`src/rtl/mips_pkg.sv`:
```
// Shared definitions for the unified-memory port arbiter: FSM state
// encoding, requester identifiers and default bus widths.
package mips_pkg;

  localparam int ADDR_W_DEF  = 13;
  localparam int DATA_W_DEF  = 32;
  localparam int TIMEOUT_DEF = 64;

  typedef enum logic [1:0] {
    IDLE   = 2'd0,
    BUSY_I = 2'd1,
    BUSY_D = 2'd2
  } arb_state_e;

  typedef enum logic {
    REQ_I = 1'b0,
    REQ_D = 1'b1
  } req_id_e;

  // Requester that is not the given one.
  function automatic req_id_e other_req(input req_id_e id);
    other_req = (id == REQ_I) ? REQ_D : REQ_I;
  endfunction

endpackage

```
`src/rtl/mem_port_arbiter_if.sv`:
```
// Bundle of core-side and memory-side signals around the port arbiter.
// The master modport is the arbiter's view; slave is the view of the
// core and memory macro that surround it.
interface mem_port_arbiter_if
  import mips_pkg::*;
#(
  parameter int ADDR_W = ADDR_W_DEF,
  parameter int DATA_W = DATA_W_DEF
);
  // Instruction-fetch requester
  logic              i_req;
  logic [ADDR_W-1:0] i_addr;
  logic              i_done;
  logic [DATA_W-1:0] i_rdata;
  // Load/store requester
  logic              d_req;
  logic              d_we;
  logic [ADDR_W-1:0] d_addr;
  logic [DATA_W-1:0] d_wdata;
  logic              d_done;
  logic [DATA_W-1:0] d_rdata;
  // Memory macro
  logic              mem_req;
  logic              mem_we;
  logic [ADDR_W-1:0] mem_addr;
  logic [DATA_W-1:0] mem_wdata;
  logic              mem_done;
  logic [DATA_W-1:0] mem_rdata;
  // Core control
  logic              core_stall;
  logic              err;

  modport master (
    input  i_req, i_addr, d_req, d_we, d_addr, d_wdata, mem_done, mem_rdata,
    output i_done, i_rdata, d_done, d_rdata,
    output mem_req, mem_we, mem_addr, mem_wdata, core_stall, err
  );

  modport slave (
    output i_req, i_addr, d_req, d_we, d_addr, d_wdata, mem_done, mem_rdata,
    input  i_done, i_rdata, d_done, d_rdata,
    input  mem_req, mem_we, mem_addr, mem_wdata, core_stall, err
  );
endinterface

```
`src/rtl/mem_port_arbiter_timeout_cnt.sv`:
```
// Transaction watchdog: clearable counter that saturates at TIMEOUT-1
// and flags expiry while it sits there.
module arb_timeout_cnt #(
  parameter int TIMEOUT = 64
) (
  input  logic clk_i,
  input  logic rst_i,
  input  logic clr_i,
  input  logic en_i,
  output logic expired_o
);
  localparam int CNT_W = (TIMEOUT > 1) ? $clog2(TIMEOUT) : 1;
  localparam logic [CNT_W-1:0] CNT_LAST = CNT_W'(TIMEOUT - 1);

  logic [CNT_W-1:0] cnt_q;
  logic [CNT_W-1:0] cnt_d;

  // Next count: clear wins, otherwise count up to the saturation point.
  always_comb begin
    cnt_d = cnt_q;
    if (clr_i) begin
      cnt_d = '0;
    end else if (en_i && (cnt_q != CNT_LAST)) begin
      cnt_d = cnt_q + CNT_W'(1);
    end else begin
      cnt_d = cnt_q;
    end
  end

  // Count register with synchronous reset.
  always_ff @(posedge clk_i) begin
    if (rst_i) begin
      cnt_q <= '0;
    end else begin
      cnt_q <= cnt_d;
    end
  end

  assign expired_o = (cnt_q == CNT_LAST);

endmodule

```
`src/rtl/mem_port_arbiter.sv`:
```
// Arbiter sharing one single-port memory between instruction fetch and
// load/store. One transaction outstanding at a time; data beats fetch on
// contention unless ARB_RR_EN is defined, in which case the requester not
// served last wins. Completion is handed straight to a waiting requester
// without an idle bubble. A transaction without mem_done for TIMEOUT
// cycles is abandoned and raises the sticky err flag.
module mem_port_arbiter
  import mips_pkg::*;
#(
  parameter int ADDR_W  = ADDR_W_DEF,
  parameter int DATA_W  = DATA_W_DEF,
  parameter int TIMEOUT = TIMEOUT_DEF
) (
  input  logic               clk_i,
  input  logic               rst_i,
  mem_port_arbiter_if.master bus
);

  arb_state_e        state_q;
  arb_state_e        state_d;
  logic              issue_s;
  req_id_e           issue_id_s;
  req_id_e           contend_id_s;
  logic              busy_s;
  logic              expired_s;
  logic              timeout_s;
  logic              i_done_s;
  logic              d_done_s;
  logic              mem_req_q;
  logic              mem_we_q;
  logic [ADDR_W-1:0] mem_addr_q;
  logic [DATA_W-1:0] mem_wdata_q;
  logic              err_q;

  assign busy_s    = (state_q == BUSY_I) || (state_q == BUSY_D);
  assign timeout_s = busy_s && !bus.mem_done && expired_s;

`ifdef ARB_RR_EN
  req_id_e last_served_q;

  // Remember which requester was issued most recently.
  always_ff @(posedge clk_i) begin
    if (rst_i) begin
      last_served_q <= REQ_I;
    end else if (issue_s) begin
      last_served_q <= issue_id_s;
    end else begin
      last_served_q <= last_served_q;
    end
  end

  assign contend_id_s = other_req(last_served_q);
`else
  assign contend_id_s = REQ_D;
`endif

  // Watchdog restarts on every issue and only runs while a transaction is open.
  arb_timeout_cnt #(
    .TIMEOUT (TIMEOUT)
  ) u_timeout_cnt (
    .clk_i     (clk_i),
    .rst_i     (rst_i),
    .clr_i     (issue_s || !busy_s),
    .en_i      (busy_s),
    .expired_o (expired_s)
  );

  // State register.
  always_ff @(posedge clk_i) begin
    if (rst_i) begin
      state_q <= IDLE;
    end else begin
      state_q <= state_d;
    end
  end

  // Next state and issue decision. After a timeout the arbiter stops
  // issuing so the stranded requester stays stalled until reset.
  always_comb begin
    state_d    = state_q;
    issue_s    = 1'b0;
    issue_id_s = REQ_I;
    case (state_q)
      IDLE: begin
        if (err_q) begin
          state_d = IDLE;
        end else if (bus.i_req && bus.d_req) begin
          issue_s    = 1'b1;
          issue_id_s = contend_id_s;
        end else if (bus.d_req) begin
          issue_s    = 1'b1;
          issue_id_s = REQ_D;
        end else if (bus.i_req) begin
          issue_s    = 1'b1;
          issue_id_s = REQ_I;
        end else begin
          state_d = IDLE;
        end
      end
      BUSY_I: begin
        if (bus.mem_done) begin
          if (bus.d_req) begin
            issue_s    = 1'b1;
            issue_id_s = REQ_D;
          end else begin
            state_d = IDLE;
          end
        end else if (expired_s) begin
          state_d = IDLE;
        end else begin
          state_d = BUSY_I;
        end
      end
      BUSY_D: begin
        if (bus.mem_done) begin
          if (bus.i_req) begin
            issue_s    = 1'b1;
            issue_id_s = REQ_I;
          end else begin
            state_d = IDLE;
          end
        end else if (expired_s) begin
          state_d = IDLE;
        end else begin
          state_d = BUSY_D;
        end
      end
      default: begin
        state_d = IDLE;
      end
    endcase
    if (issue_s) begin
      state_d = (issue_id_s == REQ_D) ? BUSY_D : BUSY_I;
    end else begin
      state_d = state_d;
    end
  end

  // Memory-side registers: loaded from the winner on issue, dropped on return to IDLE.
  always_ff @(posedge clk_i) begin
    if (rst_i) begin
      mem_req_q   <= 1'b0;
      mem_we_q    <= 1'b0;
      mem_addr_q  <= '0;
      mem_wdata_q <= '0;
    end else if (issue_s) begin
      mem_req_q <= 1'b1;
      if (issue_id_s == REQ_D) begin
        mem_we_q    <= bus.d_we;
        mem_addr_q  <= bus.d_addr;
        mem_wdata_q <= bus.d_wdata;
      end else begin
        mem_we_q    <= 1'b0;
        mem_addr_q  <= bus.i_addr;
        mem_wdata_q <= '0;
      end
    end else if (state_d == IDLE) begin
      mem_req_q <= 1'b0;
      mem_we_q  <= 1'b0;
    end else begin
      mem_req_q <= mem_req_q;
      mem_we_q  <= mem_we_q;
    end
  end

  // Sticky timeout flag.
  always_ff @(posedge clk_i) begin
    if (rst_i) begin
      err_q <= 1'b0;
    end else begin
      err_q <= err_q || timeout_s;
    end
  end

  // Completion pulses, read-data steering and stall, all combinational.
  always_comb begin
    i_done_s       = (state_q == BUSY_I) && bus.mem_done && !rst_i;
    d_done_s       = (state_q == BUSY_D) && bus.mem_done && !rst_i;
    bus.i_done     = i_done_s;
    bus.d_done     = d_done_s;
    bus.i_rdata    = i_done_s ? bus.mem_rdata : '0;
    bus.d_rdata    = d_done_s ? bus.mem_rdata : '0;
    bus.core_stall = (bus.i_req && !i_done_s) || (bus.d_req && !d_done_s);
  end

  assign bus.mem_req   = mem_req_q;
  assign bus.mem_we    = mem_we_q;
  assign bus.mem_addr  = mem_addr_q;
  assign bus.mem_wdata = mem_wdata_q;
  assign bus.err       = err_q;

endmodule

```
`src/flat_wrapper.sv`:
```
// flat-port wrapper written by rule: the top's interface ports become plain ports
module mem_port_arbiter_flat import mips_pkg::*;
#(
  parameter int ADDR_W  = ADDR_W_DEF,
  parameter int DATA_W  = DATA_W_DEF,
  parameter int TIMEOUT = TIMEOUT_DEF
)
  (clk_i, rst_i, bus_i_req, bus_i_addr, bus_d_req, bus_d_we, bus_d_addr, bus_d_wdata, bus_mem_done, bus_mem_rdata, bus_i_done, bus_i_rdata, bus_d_done, bus_d_rdata, bus_mem_req, bus_mem_we, bus_mem_addr, bus_mem_wdata, bus_core_stall, bus_err);
  mem_port_arbiter_if #(.ADDR_W(ADDR_W), .DATA_W(DATA_W)) bus_i ();
  input  logic clk_i;
  input  logic rst_i;
  input wire logic [$bits(bus_i.i_req)-1:0] bus_i_req;
  input wire logic [$bits(bus_i.i_addr)-1:0] bus_i_addr;
  input wire logic [$bits(bus_i.d_req)-1:0] bus_d_req;
  input wire logic [$bits(bus_i.d_we)-1:0] bus_d_we;
  input wire logic [$bits(bus_i.d_addr)-1:0] bus_d_addr;
  input wire logic [$bits(bus_i.d_wdata)-1:0] bus_d_wdata;
  input wire logic [$bits(bus_i.mem_done)-1:0] bus_mem_done;
  input wire logic [$bits(bus_i.mem_rdata)-1:0] bus_mem_rdata;
  output wire logic [$bits(bus_i.i_done)-1:0] bus_i_done;
  output wire logic [$bits(bus_i.i_rdata)-1:0] bus_i_rdata;
  output wire logic [$bits(bus_i.d_done)-1:0] bus_d_done;
  output wire logic [$bits(bus_i.d_rdata)-1:0] bus_d_rdata;
  output wire logic [$bits(bus_i.mem_req)-1:0] bus_mem_req;
  output wire logic [$bits(bus_i.mem_we)-1:0] bus_mem_we;
  output wire logic [$bits(bus_i.mem_addr)-1:0] bus_mem_addr;
  output wire logic [$bits(bus_i.mem_wdata)-1:0] bus_mem_wdata;
  output wire logic [$bits(bus_i.core_stall)-1:0] bus_core_stall;
  output wire logic [$bits(bus_i.err)-1:0] bus_err;
  assign bus_i.i_req = bus_i_req;
  assign bus_i.i_addr = bus_i_addr;
  assign bus_i.d_req = bus_d_req;
  assign bus_i.d_we = bus_d_we;
  assign bus_i.d_addr = bus_d_addr;
  assign bus_i.d_wdata = bus_d_wdata;
  assign bus_i.mem_done = bus_mem_done;
  assign bus_i.mem_rdata = bus_mem_rdata;
  assign bus_i_done = bus_i.i_done;
  assign bus_i_rdata = bus_i.i_rdata;
  assign bus_d_done = bus_i.d_done;
  assign bus_d_rdata = bus_i.d_rdata;
  assign bus_mem_req = bus_i.mem_req;
  assign bus_mem_we = bus_i.mem_we;
  assign bus_mem_addr = bus_i.mem_addr;
  assign bus_mem_wdata = bus_i.mem_wdata;
  assign bus_core_stall = bus_i.core_stall;
  assign bus_err = bus_i.err;
  mem_port_arbiter #(.ADDR_W(ADDR_W), .DATA_W(DATA_W), .TIMEOUT(TIMEOUT)) u_core (.clk_i(clk_i), .rst_i(rst_i), .bus(bus_i));
endmodule
```
`config.mk`:
```
export PLATFORM = asap7
export DESIGN_NAME = mem_port_arbiter_flat
export DESIGN_NICKNAME = d
export VERILOG_FILES = /design/src/rtl/mips_pkg.sv /design/src/rtl/mem_port_arbiter_if.sv /design/src/rtl/mem_port_arbiter_timeout_cnt.sv /design/src/rtl/mem_port_arbiter.sv /design/src/flat_wrapper.sv
export SDC_FILE = /design/constraint.sdc
export NUM_CORES = 1
export LEC_CHECK = 0
export BUFFER_PORTS_ARGS = -buffer_cell BUFx2_ASAP7_75t_R
export CAP_MARGIN = 20
export CORE_MARGIN = 2
export CORE_UTILIZATION = 41
export CORNER = TC
export CTS_CLUSTER_SIZE = 20
export DETAILED_ROUTE_END_ITERATION = 8
export PLACE_DENSITY = 0.78
export SLEW_MARGIN = 20
export SYNTH_ARGS = -nofsm -noshare
export SYNTH_HDL_FRONTEND = slang
export SYNTH_HIERARCHICAL = 1
export SYNTH_MINIMUM_KEEP_SIZE = 0
export SYNTH_SLANG_ARGS = --single-unit
```
`constraint.sdc`:
```
# times in ps, capacitances in fF
create_clock -name clk_i -period 269 [get_ports clk_i]
set_input_delay 53.8 -clock clk_i [delete_from_list [all_inputs] [get_ports clk_i]]
set_output_delay 53.8 -clock clk_i [all_outputs]
set_load 1 [all_outputs]
```
-- Yosys cells after proc, flatten, opt, wreduce, memory -nomap -nowiden
Index checks and enable logic that the tools add are counted.
- register bits: 56
- bits of input ports: 96
- output and inout bits: 115
- $add $sub $neg: 1
- equal/unequal tests: 4
- mux-type cells: 31
- reduce and logical (&&, ||, !) cells: 23
- operators by type and width (kind ; count):
    2-to-1 mux 32 bit ; 3
    2-to-1 mux 2 bit ; 10
    2-to-1 mux 1 bit ; 14
    2-to-1 mux 13 bit ; 1
    logical AND 1 bit ; 10
    adder 6 x 1 -> 6 bit (second input constant) ; 1
    == test 6 bit (second input constant) ; 1
    inequality test 6 bit (second input constant) ; 1
    one-hot mux 2 bit (3 select lines) ; 1
    zero test 1 bit ; 5
    zero test 2 bit ; 2
    logical OR 1 bit ; 4
    one-hot mux 1 bit (3 select lines) ; 1
    == test 2 x 1 -> 1 bit (second input constant) ; 1
    == test 2 bit (second input constant) ; 1
    one-hot mux 1 bit (2 select lines) ; 1
    nonzero test 2 bit ; 1
    OR reduction 2 bit ; 1

-- Longest topological paths before layout
Gate-level depths: netlist of run 1.
- word-level depth: 9
- gate-level depth with buffers: 9
- gate-level depth less buffers: 7

-- By module
The synthesis of run 1 kept the hierarchy.
- modules (own cells, without submodules) (module ; instances ; cells each ; area an instance (µm²)):
    mem_port_arbiter ; 1 ; 348 ; 40.182
    arb_timeout_cnt ; 1 ; 35 ; 4.389

-- Worst setup path before layout of run 1
No wires, ideal clock.
- path kind: register to register
- start point: register u_core.state_q[1]
- end point: register u_core.u_timeout_cnt.cnt_q[0]
- setup time: 17.5 ps
- arrival time: 272.8 ps
- setup slack: -21.3 ps
- cell stages (with the launch flop): 10
- buffers on the path: 2
- cells stage by stage: DFFHQNx1 -> BUFx6f -> AND2x4 -> AO32x1 -> AOI21x1 -> BUFx6f -> NAND2x1 -> NOR2x1 -> OA21x2 -> OA21x2
- cells in the longest elaborated chain, start to end: 5
- elaborated cells between the ends (all ways): 9
- classes of those cells: eq/ne (2); mux (1); reduce/logical (6)
- RTL lines (item ; line ; source):
    from (decl) ; mem_port_arbiter.sv:19 ; arb_state_e state_q;
    from (signal assigned) ; mem_port_arbiter.sv:73 ; state_q <= state_d;
    branches (longest 5 deep; another with one-hot mux 1 bit (3 select lines)) ; -- ;
    to (signal assigned) ; mem_port_arbiter_timeout_cnt.sv:35 ; cnt_q <= cnt_d;
    to (decl) ; mem_port_arbiter_timeout_cnt.sv:15 ; logic [CNT_W-1:0] cnt_q;
Parallel ways; which one is timed is not known.
A chain may end at the register's enable or synchronous reset.

-- Worst setup path after layout of run 1
- start point: register u_core.state_q[1]
- end point: output port bus_d_rdata[14]
- cells in the longest elaborated chain, start to end: 4
- RTL lines (item ; line ; source):
    == test 2 bit ; mem_port_arbiter.sv:178 ; d_done_s = (state_q == BUSY_D) && bus.mem_done && !rst_i;
    logical AND 1 bit (2 in series) ; mem_port_arbiter.sv:178 ;
    2-to-1 mux 32 bit ; mem_port_arbiter.sv:182 ; bus.d_rdata = d_done_s ? bus.mem_rdata : '0;
    to (decl) ; flat_wrapper.sv:23 ; output wire logic [$bits(bus_i.d_rdata)-1:0] bus_d_rdata;
No other way between the ends.

==> metrics.md, run 1 <==
| Metric | Value |
|---|---|
| Layout cell share with drive strength beyond 1 | 0.662 |
| Die width | roughly 14 um |
| Maxcap violations | 0 |
| Boundary pin count | ~210 |
| Root Driver | BUFx2 |
| Top cell type by total area after synthesis | DFFHQNx1 |
| Layout area overhead | 52.5% |
| Average size of a mapped cell | 0.116 um^2 |
| Port Buffers | 210 |
| Fillers | 537 |
| Remaining Overflow, GRT | 0 |
| Final Cycle Share | 1.21 |
| Worst hold path class | primary input to flip-flop |
| Detailed placer's ending HPWL | 1210 um |
| Cell count after synthesis | 383 |
| CTS Sinks | 56 |
| Global Route Usage Sum | 0.0854 |
| PnR worst setup slack | -55.6 ps |
| Arrival @ worst endpoint | 271 ps |
| Max Root-Sink Buffers | 2 |
| Placed cells | between 600 and 700 |
| DR iter-0 viols | 99 |
| Outcome | finished, violations left |
| Startpoint Class | flip-flop |
| Height of the die | 14.4 um |
| First-pass GRT wire length | 2300 um |
| Synth Register Bits | 56 |
| Pleak | 76.2 nW |
| Post-synthesis sequential area ratio | 0.366 |
| Endpoints failing setup | 120 |
| Fmax | 3080 MHz |
| Actual slew at the worst max-slew pin | 75.4 ps |
| Final ANT Viol Nets | 0 |
| Residual DRC | 0 |
| Reg area | 16.3 um^2 |
| Area of the multi-input gates | approximately 24 um^2 |
| Nets | 711 |
| Clock Latency Late Sink | 61 ps |
| Initial core utilization | 0.419 |
| Worst setup EP type | output pin |
| DR WL/cell | roughly 2.4 um |
| Rel. slew slack | 0.764 |
| Worst slack at placement | -4.36 ps |
| Drt via density | 6.43 |
| Worst path required time | between 200 and 250 ps |
| CTS tree | built |
| Top cell type's share of synthesized area | 0.366 |
| Critical path fanouts, max | 9 |
| Non-Filler Instances | 692 |
| TritonCTS Buffers | 5 |
| Peak VDD IR | between 3000 and 4000 uV |
| Post-Syn Area | 44.6 um^2 |
| Inserted Diodes | 0 |
| Tmin final | 325 ps |
| P per Cell Area | 9060 nW/um^2 |
| Final hold viol count | 0 |
| Critical setup path kind | flip-flop to output pin |
| H-Tree Depth | 2 |
| Clk_skew | 6.32 ps |
| Final wirelength | ~1600 um |
| RSZ-0062 raised after global routing | yes |
| Worst-path clk slew | between 50 and 60 ps |
| Synthesized Nets | 479 |
| RD Place Congestion | 0.566 |
| Failing checks | negative setup slack |
| Synthesis Warnings | 34 |
| Distinct cell type count after synthesis | 27 |
| Synth area leaders | DFFHQNx1, AND2x2, AO32x1, INVx1, OA21x2 |
| Final Max Tran Viols | 0 |
| Die Outline Area | 208 um^2 |
| First drt pass iteration count | 6 |
| Total core area | 106 um^2 |
| Std cell rows | 38 |
| Number of global-route vias before repair | between 4000 and 5000 |
| Vias | roughly 4500 |
| Pin count of the biggest net entering global routing | between 40 and 50 |
==> final timing paths <==
path                                 startpoint                       endpoint  slack, ps  cells after the start
setup / recovery              u_core/state_q[1]                bus_d_rdata[14]        -56                      5
hold / removal                            rst_i                 u_core/bus.err         19                      3
setup reg to reg              u_core/state_q[1]  u_core/u_timeout_cnt/cnt_q[0]        -47                     11
hold reg to reg   u_core/u_timeout_cnt/cnt_q[5]  u_core/u_timeout_cnt/cnt_q[5]         63                      1
==> stage by stage <==
step	area, um^2	hold WS [ps]	setup TNS [ps]	util	total power [W]
2_1_floorplan	44.7	49.5	-20.0	-	0.000419
3_3_place_gp	61.9	63.5	-7.39	0.582	0.000480
3_5_place_dp	61.9	64.2	-20.3	0.582	0.000482
4_1_cts	66.0	17.8	-3844	0.621	0.000607
5_1_grt	68.0	15.0	-6433	0.639	0.000634
6_report	68.0	18.7	-5240	0.639	0.000616
==> final cells by class <==
class                   instances  share of cell area
inverters                      61              0.0397
multi-input cells             235               0.353
repair buffers                256               0.326
clock inverters                 3             0.00322
clock buffers                   5             0.00536
flip-flops and latches         56               0.240
well taps                      76              0.0326
==> where the power goes <==
part | switching [W] | internal, W
combinational | 0.0000997 | 0.000130
sequential | 0.00000735 | 0.000272
clock | 0.0000819 | 0.0000242
==> routing by layer <==
layer,GRT usage,share of wire,wire (um),up-vias
M3,0.139,0.39,636,399
M6,0,0,0,0
M2,0.176,0.36,590,2258
M5,0.0338,0.055,89,0
M7,0,0,0,-
M4,0.0771,0.19,310,70
M1,-,-,-,1723
==> critical path, cell delays in order, from the launching register on <==
cell and delay, ps:
DFFHQNx1 67, INVx1 18, AND4x2 51, BUFx6f 27, AND2x2 23, BUFx2 19
==> synthesized netlist by cell type <==
cell and count:
NAND2x1 11, NAND3x1 1, OR5x1 1, XOR2x2 1, BUFx3 2, AOI211x1 1, OR4x2 2, AND3x1 15
INVx2 1, AO32x1 33, AND2x2 98, AND2x4 1, AND4x1 5, AO21x1 17, AOI21x1 4, OAI21x1 2
OR3x1 2, OR2x2 3, NOR2x1 5, OA21x2 21, OR4x1 1, OA211x2 9, BUFx6f 7, BUFx2 23
AO22x1 1, INVx1 60, DFFHQNx1 56
==> cell families (layout without fill, tap and decap cells) <==
logic type             Yosys count  count (layout)  synth area share
AO/OA/AOI/OAI                   88              89             0.214
buffers and inverters           93             325             0.125
AND/OR/NAND/NOR                145             145             0.291
flip-flops                      56              56             0.366
XOR/XNOR                         1               1           0.00360
==> sequential cells by signal, summed over array words and instances, names as in the netlist <==
signal and count:
u_core/bus.mem_wdata 32, u_core/bus.mem_addr 13, u_core/u_timeout_cnt/cnt_q 6, u_core/state_q 2, u_core/bus.err 1, u_core/bus.mem_req 1, u_core/bus.mem_we 1
==> placed cells by master (no fill, tap or decap), types with 3 or more instances in the layout <==
master and n:
BUFx2 195, AND2x2 81, INVx1 59, DFFHQNx1 56, BUFx6f 33, AO32x1 33
BUFx3 28, OA21x2 21, AND2x4 18, AO21x1 17, AND3x1 15, NAND2x1 9
OA211x2 9, AOI21x1 4, NOR2x1 4, INVx3 3, BUFx12f 3, OR2x2 3
AND4x1 3
==> what timing repair did <==
| item | in CTS | in global routing |
|---|---|---|
| pin swaps | 42 | 21 |
| endpoints found under the hold margin | 0 | 0 |
| setup buffers | 8 | 4 |
| cloned | 8 | 2 |
| gates resized for setup | 58 | 37 |
| endpoints found under the setup margin | 100 | 120 |
| hold buffers | 0 | 0 |
(Power assumes the default switching activity.)
==> run 2, diff against run 1 <==
Settings changed: SKIP_LAST_GASP set to 1.
==> run 2 against run 1 <==
Compared with the run above: the run still ends with negative setup slack unresolved; fmax up 0.24%; flip-flop and latch count unchanged; non-clock buffer count up 1; design area about the same; critical endpoint is now bus_i_rdata[27]; largest power group unchanged; highest routed layer unchanged.
==> metrics.md, run 2 (synthesis gave the netlist of run 1 again) <==
| Metric | Value |
|---|---|
| Outcome | finished, violations left |
| Failing checks | negative setup slack |
| Layout area overhead | 52.3% (about the same) |
| Peak VDD IR | 3090 uV (-0.88%) |
| RD Place Congestion | 0.566 (unchanged) |
| Die width | 14.4 um (unchanged) |
| Commonest non-fill, non-tap cell in the layout | BUFx2 |
| Clock Latency Late Sink | 61 ps (about the same) |
| H-Tree Depth | 2 (unchanged) |
| Worst-path clk slew | 53 ps (about the same) |
| Cells on worst reg2reg path | 11 (unchanged) |
| Actual slew at the worst max-slew pin | 88.7 ps (+13.3 ps) |
| Area of the multi-input gates | 23.9 um^2 (-0.24%) |
| Crit-path slowest cell | DFFHQNx1 |
| HP Start | rst_i |
| Worst hold path class | primary input to flip-flop |
| Commonest non-fill, non-tap cells in the layout | BUFx2, AND2x2, INVx1 |
| Post-Place Cell Area | 61.9 um^2 (unchanged) |
| Final wirelength | 1630 um (+0.18%) |
| CTS tree | built |
| Critical path's largest stage delay | 71 ps (+4 ps) |
| Clk_skew | 6.63 ps (+0.312 ps) |
| Remaining Overflow, GRT | 0 (unchanged) |
| Worst r2r dst | u_core/u_timeout_cnt/cnt_q[0] |
| Post-route cell area | 67.9 um^2 (about the same) |
| Initial core utilization | 0.419 (unchanged) |
| Total core area | 106 um^2 (unchanged) |
| P per Cell Area | 9080 nW/um^2 (+0.21%) |
| Number of global-route vias before repair | 4051 (unchanged) |
| CTS Sinks | 56 (unchanged) |
| Global Route Usage Sum | 0.0854 (about the same) |
| WP buf/inv | 3 (unchanged) |
| Drt via density | 6.37 (-0.91%) |
| RSZ-0062 raised after global routing | yes |
| Residual DRC | 0 (unchanged) |
| Critical path fanouts, max | 9 (unchanged) |
| Final Cycle Share | 1.20 (-0.00291) |
| Height of the die | 14.4 um (unchanged) |
| Tmin final | 324 ps (-0.782 ps) |
| Pin count of the biggest net entering global routing | 46 (unchanged) |
| First-pass GRT wire length | 2300 um (unchanged) |
| DR WL/cell | 2.35 um (about the same) |
| Endpoints failing setup | 120 (unchanged) |
| Worst path top cell family by delay | flip-flops |
| Worst setup EP type | output pin |
| Arrival @ worst endpoint | 270 ps (about the same) |
| Vias | 4416 (-0.76%) |
| # hold bufs at CTS | 0 (unchanged) |
| Final hold viol count | 0 (unchanged) |
| Boundary pin count | 211 (unchanged) |
| PnR worst setup slack | -54.8 ps (+0.782 ps) |
| Setup tns final | -5146 ps (+94.0 ps) |
| Pleak | 75.8 nW (-0.45%) |
| Maxcap violations | 0 (unchanged) |
| Rel. slew slack | 0.723 (-0.0415) |
| Worst Hold End | u_core/bus.err |
| Hold Path Depth | 3 (unchanged) |
| Fillers | 547 (+1.9%) |
| First drt pass iteration count | 4 (-2) |
| Startpoint Class | flip-flop |
| Detailed placer's ending HPWL | 1210 um (unchanged) |
| DR iter-0 viols | 114 (+15%) |
| Layout cell share with drive strength beyond 1 | 0.663 (about the same) |
| TritonCTS Buffers | 5 (unchanged) |
| Max FFs per register | 32 (unchanged) |
| Nets | 712 (+0.14%) |
| Critical path cell sequence | INVx2 > AND4x2 > BUFx4f > AND2x2 > BUFx2 |
| Inserted Diodes | 0 (unchanged) |
| Port Buffers | 210 (unchanged) |
| Std cell rows | 38 (unchanged) |
| RR Startpoint | u_core/state_q[1] |
| Final Max Tran Viols | 0 (unchanged) |
| Max Root-Sink Buffers | 2 (unchanged) |
| Die Outline Area | 208 um^2 (unchanged) |
| Root Driver | BUFx2 |
| Final ANT Viol Nets | 0 (unchanged) |
| Reg2reg setup slack | -44 ps (+3 ps) |
| Reg area | 16.3 um^2 (unchanged) |
| Worst path required time | 215 ps (about the same) |
| Critical setup path kind | flip-flop to output pin |
| Fmax | 3090 MHz (+0.24%) |
-- run 2: area by class of cell --
cell class | count | share of cell area
timing repair buffer | 257 | 0.326
inverter | 61 | 0.0397
tap | 76 | 0.0326
sequential | 56 | 0.240
clock buffer | 5 | 0.00537
multi-input combinational | 235 | 0.353
clock inverter | 3 | 0.00322
-- run 2: layer usage --
| layer | global-route usage | routed length (um) | vias to the layer above |
|---|---|---|---|
| M1 | - | - | 1725 |
| M2 | 0.176 | 600 | 2236 |
| M3 | 0.139 | 642 | 387 |
| M4 | 0.0771 | 299 | 68 |
| M5 | 0.0338 | 88 | 0 |
| M6 | 0 | 0 | 0 |
| M7 | 0 | 0 | - |
-- run 2: power breakdown --
part	leakage [nW]	switching, W	total [W]	internal [W]
registers	12.5	0.00000735	0.000280	0.000272
clock network	0.571	0.0000820	0.000106	0.0000242
logic	62.7	0.0000999	0.000231	0.000131
-- run 2: worst register-to-register path: stages, from the launching register on --
cell,delay [ps]
DFFHQNx1,67
BUFx3,25
BUFx3,18
BUFx6f,17
AND2x4,17
AO32x1,35
AOI21x1,21
BUFx6f,29
NAND2x2,16
NOR2x2,17
OA21x2,25
OA21x2,21
-- run 2: what timing repair did --
| action | in CTS | in global routing |
|---|---|---|
| hold endpoints to repair | 0 | 0 |
| setup endpoints to repair | 100 | 121 |
| cloned | 8 | 2 |
| pin swaps | 39 | 21 |
| setup buffers | 8 | 5 |
| gates resized for setup | 54 | 37 |
-- run 2: worst max path at each step --
stage                                  from                       endpoint  cells after the start
after floorplan           u_core/state_q[1]  u_core/u_timeout_cnt/cnt_q[0]                      9
after global placement            bus_d_req       u_core/bus.mem_wdata[14]                      7
after detailed placement          bus_d_req       u_core/bus.mem_wdata[13]                      7
after CTS                 u_core/state_q[1]                bus_i_rdata[13]                      5
after global routing      u_core/state_q[1]                bus_d_rdata[14]                      5
final                     u_core/state_q[0]                bus_i_rdata[27]                      5
-- run 2: stage by stage --
stage / total power [W] / hold slack [ps] / util / worst slack [ps] / std cells
detailed placement: 0.000482 / 64.2 / 0.582 / -4.36 / 662
global route: 0.000635 / 15.0 / 0.638 / -64.3 / 693
global placement: 0.000480 / 63.5 / 0.582 / -1.45 / 662
floorplan: 0.000419 / 49.5 / - / -14.7 / 383
finish: 0.000617 / 18.2 / 0.638 / -54.8 / 693
CTS: 0.000606 / 17.8 / 0.620 / -52.9 / 686
==> run 3, diff against run 2 <==
Settings changed: ABC_AREA set to 1, BUFFER_PORTS_ARGS -buffer_cell BUFx2_ASAP7_75t_R to -buffer_cell BUFx3_ASAP7_75t_R, CORE_UTILIZATION 41 to 43, PLACE_DENSITY 0.78 to 0.79.
==> run 3 against run 2 <==
Compared with the run above: the flow still finishes with violations (negative setup slack); synthesized area rose by 12%; combinational power rose by 13%; design area rose by 12%; synthesized cell count rose by 14%; clock power rose by 41%; critical endpoint unchanged; register-to-register slack improved by 33 ps; die area rose by 4.9%.
==> metrics.md, run 3 <==
| Metric | Value |
|---|---|
| Outcome | finished, violations left |
| Failing checks | negative setup slack |
| Synth Register Bits | 56 (unchanged) |
| Fmax | 3150 MHz (+2.1%) |
| DR WL/cell | 2.12 um (-9.7%) |
| Die width | 14.8 um (+2.4%) |
| Critical path cell sequence | BUFx6f > NAND2x2 > NOR2x2 > BUFx6f > AND2x2 > BUFx3 |
| CTS Sinks | 56 (unchanged) |
| Final hold viol count | 0 (unchanged) |
| Commonest cells in the netlist | AND2x2, NAND2x1, INVx1 |
| Final Cycle Share | 1.18 (-0.0253) |
| Layout cell share with drive strength beyond 1 | 0.559 (-0.103) |
| Worst path required time | 215 ps (about the same) |
| Remaining Overflow, GRT | 0 (unchanged) |
| Commonest non-fill, non-tap cells in the layout | BUFx3, NAND2x1, AND2x2 |
| Top cell type's share of synthesized area | 0.327 (-0.0395) |
| Fillers | 598 (+9.3%) |
| Initial core utilization | 0.444 (+0.0247) |
| Startpoint Class | flip-flop |
| Max Root-Sink Buffers | 2 (unchanged) |
| Nets | 751 (+5.5%) |
| Post-Syn Area | 50.0 um^2 (+12%) |
| Inserted Diodes | 0 (unchanged) |
| Root Driver | BUFx4 |
| Synth area leaders | DFFHQNx1, AND2x2, NAND2x1, AOI21x1, INVx1 |
| Worst setup EP type | output pin |
| Port Buffers | 210 (unchanged) |
| Commonest non-fill, non-tap cell in the layout | BUFx3 |
| Tmin final | 317 ps (-6.80 ps) |
| First-pass GRT wire length | 2290 um (-0.13%) |
| Top cell type by total area after synthesis | DFFHQNx1 |
| Global Route Usage Sum | 0.0828 (-0.00262) |
| Hold Path Depth | 3 (unchanged) |
| Post-route cell area | 76.2 um^2 (+12%) |
| Post-synth ARST share | 0 (unchanged) |
| Critical setup path kind | flip-flop to output pin |
| Height of the die | 14.8 um (+2.4%) |
| Pin count of the biggest net entering global routing | 49 (+6.5%) |
| Critical path's largest stage delay | 75 ps (+3 ps) |
| Pleak | 86.3 nW (+14%) |
| RD Place Congestion | 0.548 (-3.3%) |
| RSZ-0062 raised after global routing | yes |
| Worst slack at placement | 0.268 ps (+4.62 ps) |
| Critical path fanouts, max | 14 (+5) |
| Crit-path slowest cell | DFFHQNx2 |
| Maxcap violations | 0 (unchanged) |
| Number of global-route vias before repair | 4254 (+5.0%) |
| Top_reg_cell synth | DFFHQNx1 |
| Rel. slew slack | 0.516 (-0.207) |
| First drt pass iteration count | 4 (unchanged) |
| P per Cell Area | 9090 nW/um^2 (about the same) |
| H-Tree Depth | 2 (unchanged) |
| Max FFs per register | 32 (unchanged) |
| # hold bufs at CTS | 0 (unchanged) |
| CP most frequent cell | BUFx6f |
| Clock Latency Late Sink | 59 ps (-2 ps) |
| Worst path top cell family by delay | flip-flops |
| Residual DRC | 0 (unchanged) |
| Final wirelength | 1560 um (-4.4%) |
| Cell count after synthesis | 435 (+14%) |
| Final Max Tran Viols | 0 (unchanged) |
| Worst hold path class | primary input to flip-flop |
| Arrival @ worst endpoint | 263 ps (-7 ps) |
| Vias | 4430 (+0.32%) |
| RR Startpoint | u_core/state_q[1] |
| Worst r2r dst | u_core/bus.mem_wdata[26] |
| Post-Place Cell Area | 70.3 um^2 (+14%) |
| HP Start | bus_d_wdata[6] |
| Cells on worst reg2reg path | 9 (-2) |
| Setup tns final | -3212 ps (+1933 ps) |
| Boundary pin count | 211 (unchanged) |
| Synthesis Warnings | 34 (unchanged) |
| Worst-path clk slew | 30 ps (-23 ps) |
| Synthesized Nets | 531 (+11%) |
| Clk_skew | 3.98 ps (-2.66 ps) |
| Actual slew at the worst max-slew pin | 155 ps (+66.1 ps) |
| DR iter-0 viols | 47 (-59%) |
| CTS tree | built |
| WP buf/inv | 3 (unchanged) |
| Top-count cell post-synth | AND2x2 |
| Total core area | 113 um^2 (+5.8%) |
| Distinct cell type count after synthesis | 22 (-19%) |
| TritonCTS Buffers | 5 (unchanged) |
| Worst Hold End | u_core/bus.mem_wdata[6] |
| Detailed placer's ending HPWL | 1240 um (+2.7%) |
| Die Outline Area | 218 um^2 (+4.9%) |
| Layout area overhead | 52.6% |
| Peak VDD IR | 4650 uV (+51%) |
| WHS | 12.4 ps (-5.84 ps) |
| Std cell rows | 39 (+2.6%) |
| Post-synthesis sequential area ratio | 0.327 (-0.0395) |
| Average size of a mapped cell | 0.115 um^2 (-1.3%) |
| PnR worst setup slack | -48.0 ps (+6.80 ps) |
| Drt via density | 6.04 (-5.3%) |
| Final ANT Viol Nets | 0 (unchanged) |
| Reg2reg setup slack | -11 ps (+33 ps) |
| Endpoints failing setup | 112 (-6.7%) |
| Total power | 0.000693 W (+12%) |
[run 3: cell types whose count changed in the layout (fill, tap and decap cells not counted), moves of 8 or more]
| cell | before | now |
|---|---|---|
| NOR2x1 | 4 | 22 |
| AOI21x1 | 4 | 38 |
| AND2x2 | 82 | 61 |
| NAND2x1 | 9 | 76 |
| BUFx2 | 197 | 0 |
| AO32x1 | 33 | 0 |
| AND3x1 | 15 | 0 |
| OA211x2 | 9 | 1 |
| NOR3x1 | 0 | 14 |
| BUFx3 | 28 | 208 |
| NOR2x2 | 1 | 10 |
[run 3: worst min-delay path, cell delays in order]
cell and delay [ps]:
BUFx3 15, NAND2x2 10, AOI21x1 9
[run 3: what timing repair did]
action,CTS,global route
gates resized for setup,58,17
gates cloned,5,1
setup buffers,5,4
endpoints found under the setup margin,74,120
endpoints found under the hold margin,0,0
pin swaps,1,7
[run 3: layout make-up]
class                           instances  area (um^2)  share of cell area
Multi-Input combinational cell        292         30.8               0.404
Inverter                               62         2.76              0.0361
Timing Repair Buffer                  238         23.0               0.302
Tap cell                               78         2.27              0.0298
Clock buffer                            8         1.04              0.0136
Sequential cell                        56         16.3               0.214
[run 3: metal layers]
layer / routed length [um] / vias to the layer above / track usage / share of wire
M4: 146 / 171 / 0.0320 / 0.094
M3: 727 / 320 / 0.166 / 0.47
M2: 487 / 2182 / 0.155 / 0.31
M1: - / 1757 / - / -
M7: 0 / - / 0 / 0
M5: 197 / 0 / 0.0533 / 0.13
M6: 0 / 0 / 0 / 0
[run 3: logic make-up after synthesis]
family,Yosys count,synth area share
AO/OA/AOI/OAI,78,0.174
flip-flops,56,0.327
AND/OR/NAND/NOR,214,0.405
buffers and inverters,87,0.0940
[run 3: worst max path at each step]
| stage | start | endpoint | slack [ps] | depth (start not counted) |
|---|---|---|---|---|
| 3_5_place_dp | u_core/state_q[0] | u_core/bus.mem_wdata[28] | 0.3 | 8 |
| 6_report | u_core/state_q[1] | bus_i_rdata[27] | -48 | 6 |
| 5_1_grt | u_core/state_q[0] | bus_d_rdata[25] | -56 | 7 |
| 3_3_place_gp | u_core/state_q[1] | bus_d_rdata[25] | 6 | 6 |
| 4_1_cts | u_core/state_q[1] | bus_i_rdata[27] | -46 | 6 |
| 2_1_floorplan | u_core/state_q[0] | u_core/u_timeout_cnt/cnt_q[4] | -30 | 10 |
[run 3: metrics by stage]
stage / cells / util
global route: 734 / 0.677
global placement: 711 / 0.624
floorplan: 435 / -
detailed placement: 711 / 0.624
finish: 734 / 0.677
CTS: 729 / 0.664
[run 3: power by group]
group / leakage [nW] / switching (W) / internal, W
clock: 1.35 / 0.0000768 / 0.0000718
combinational: 72.3 / 0.000129 / 0.000132
sequential: 12.6 / 0.00000881 / 0.000275
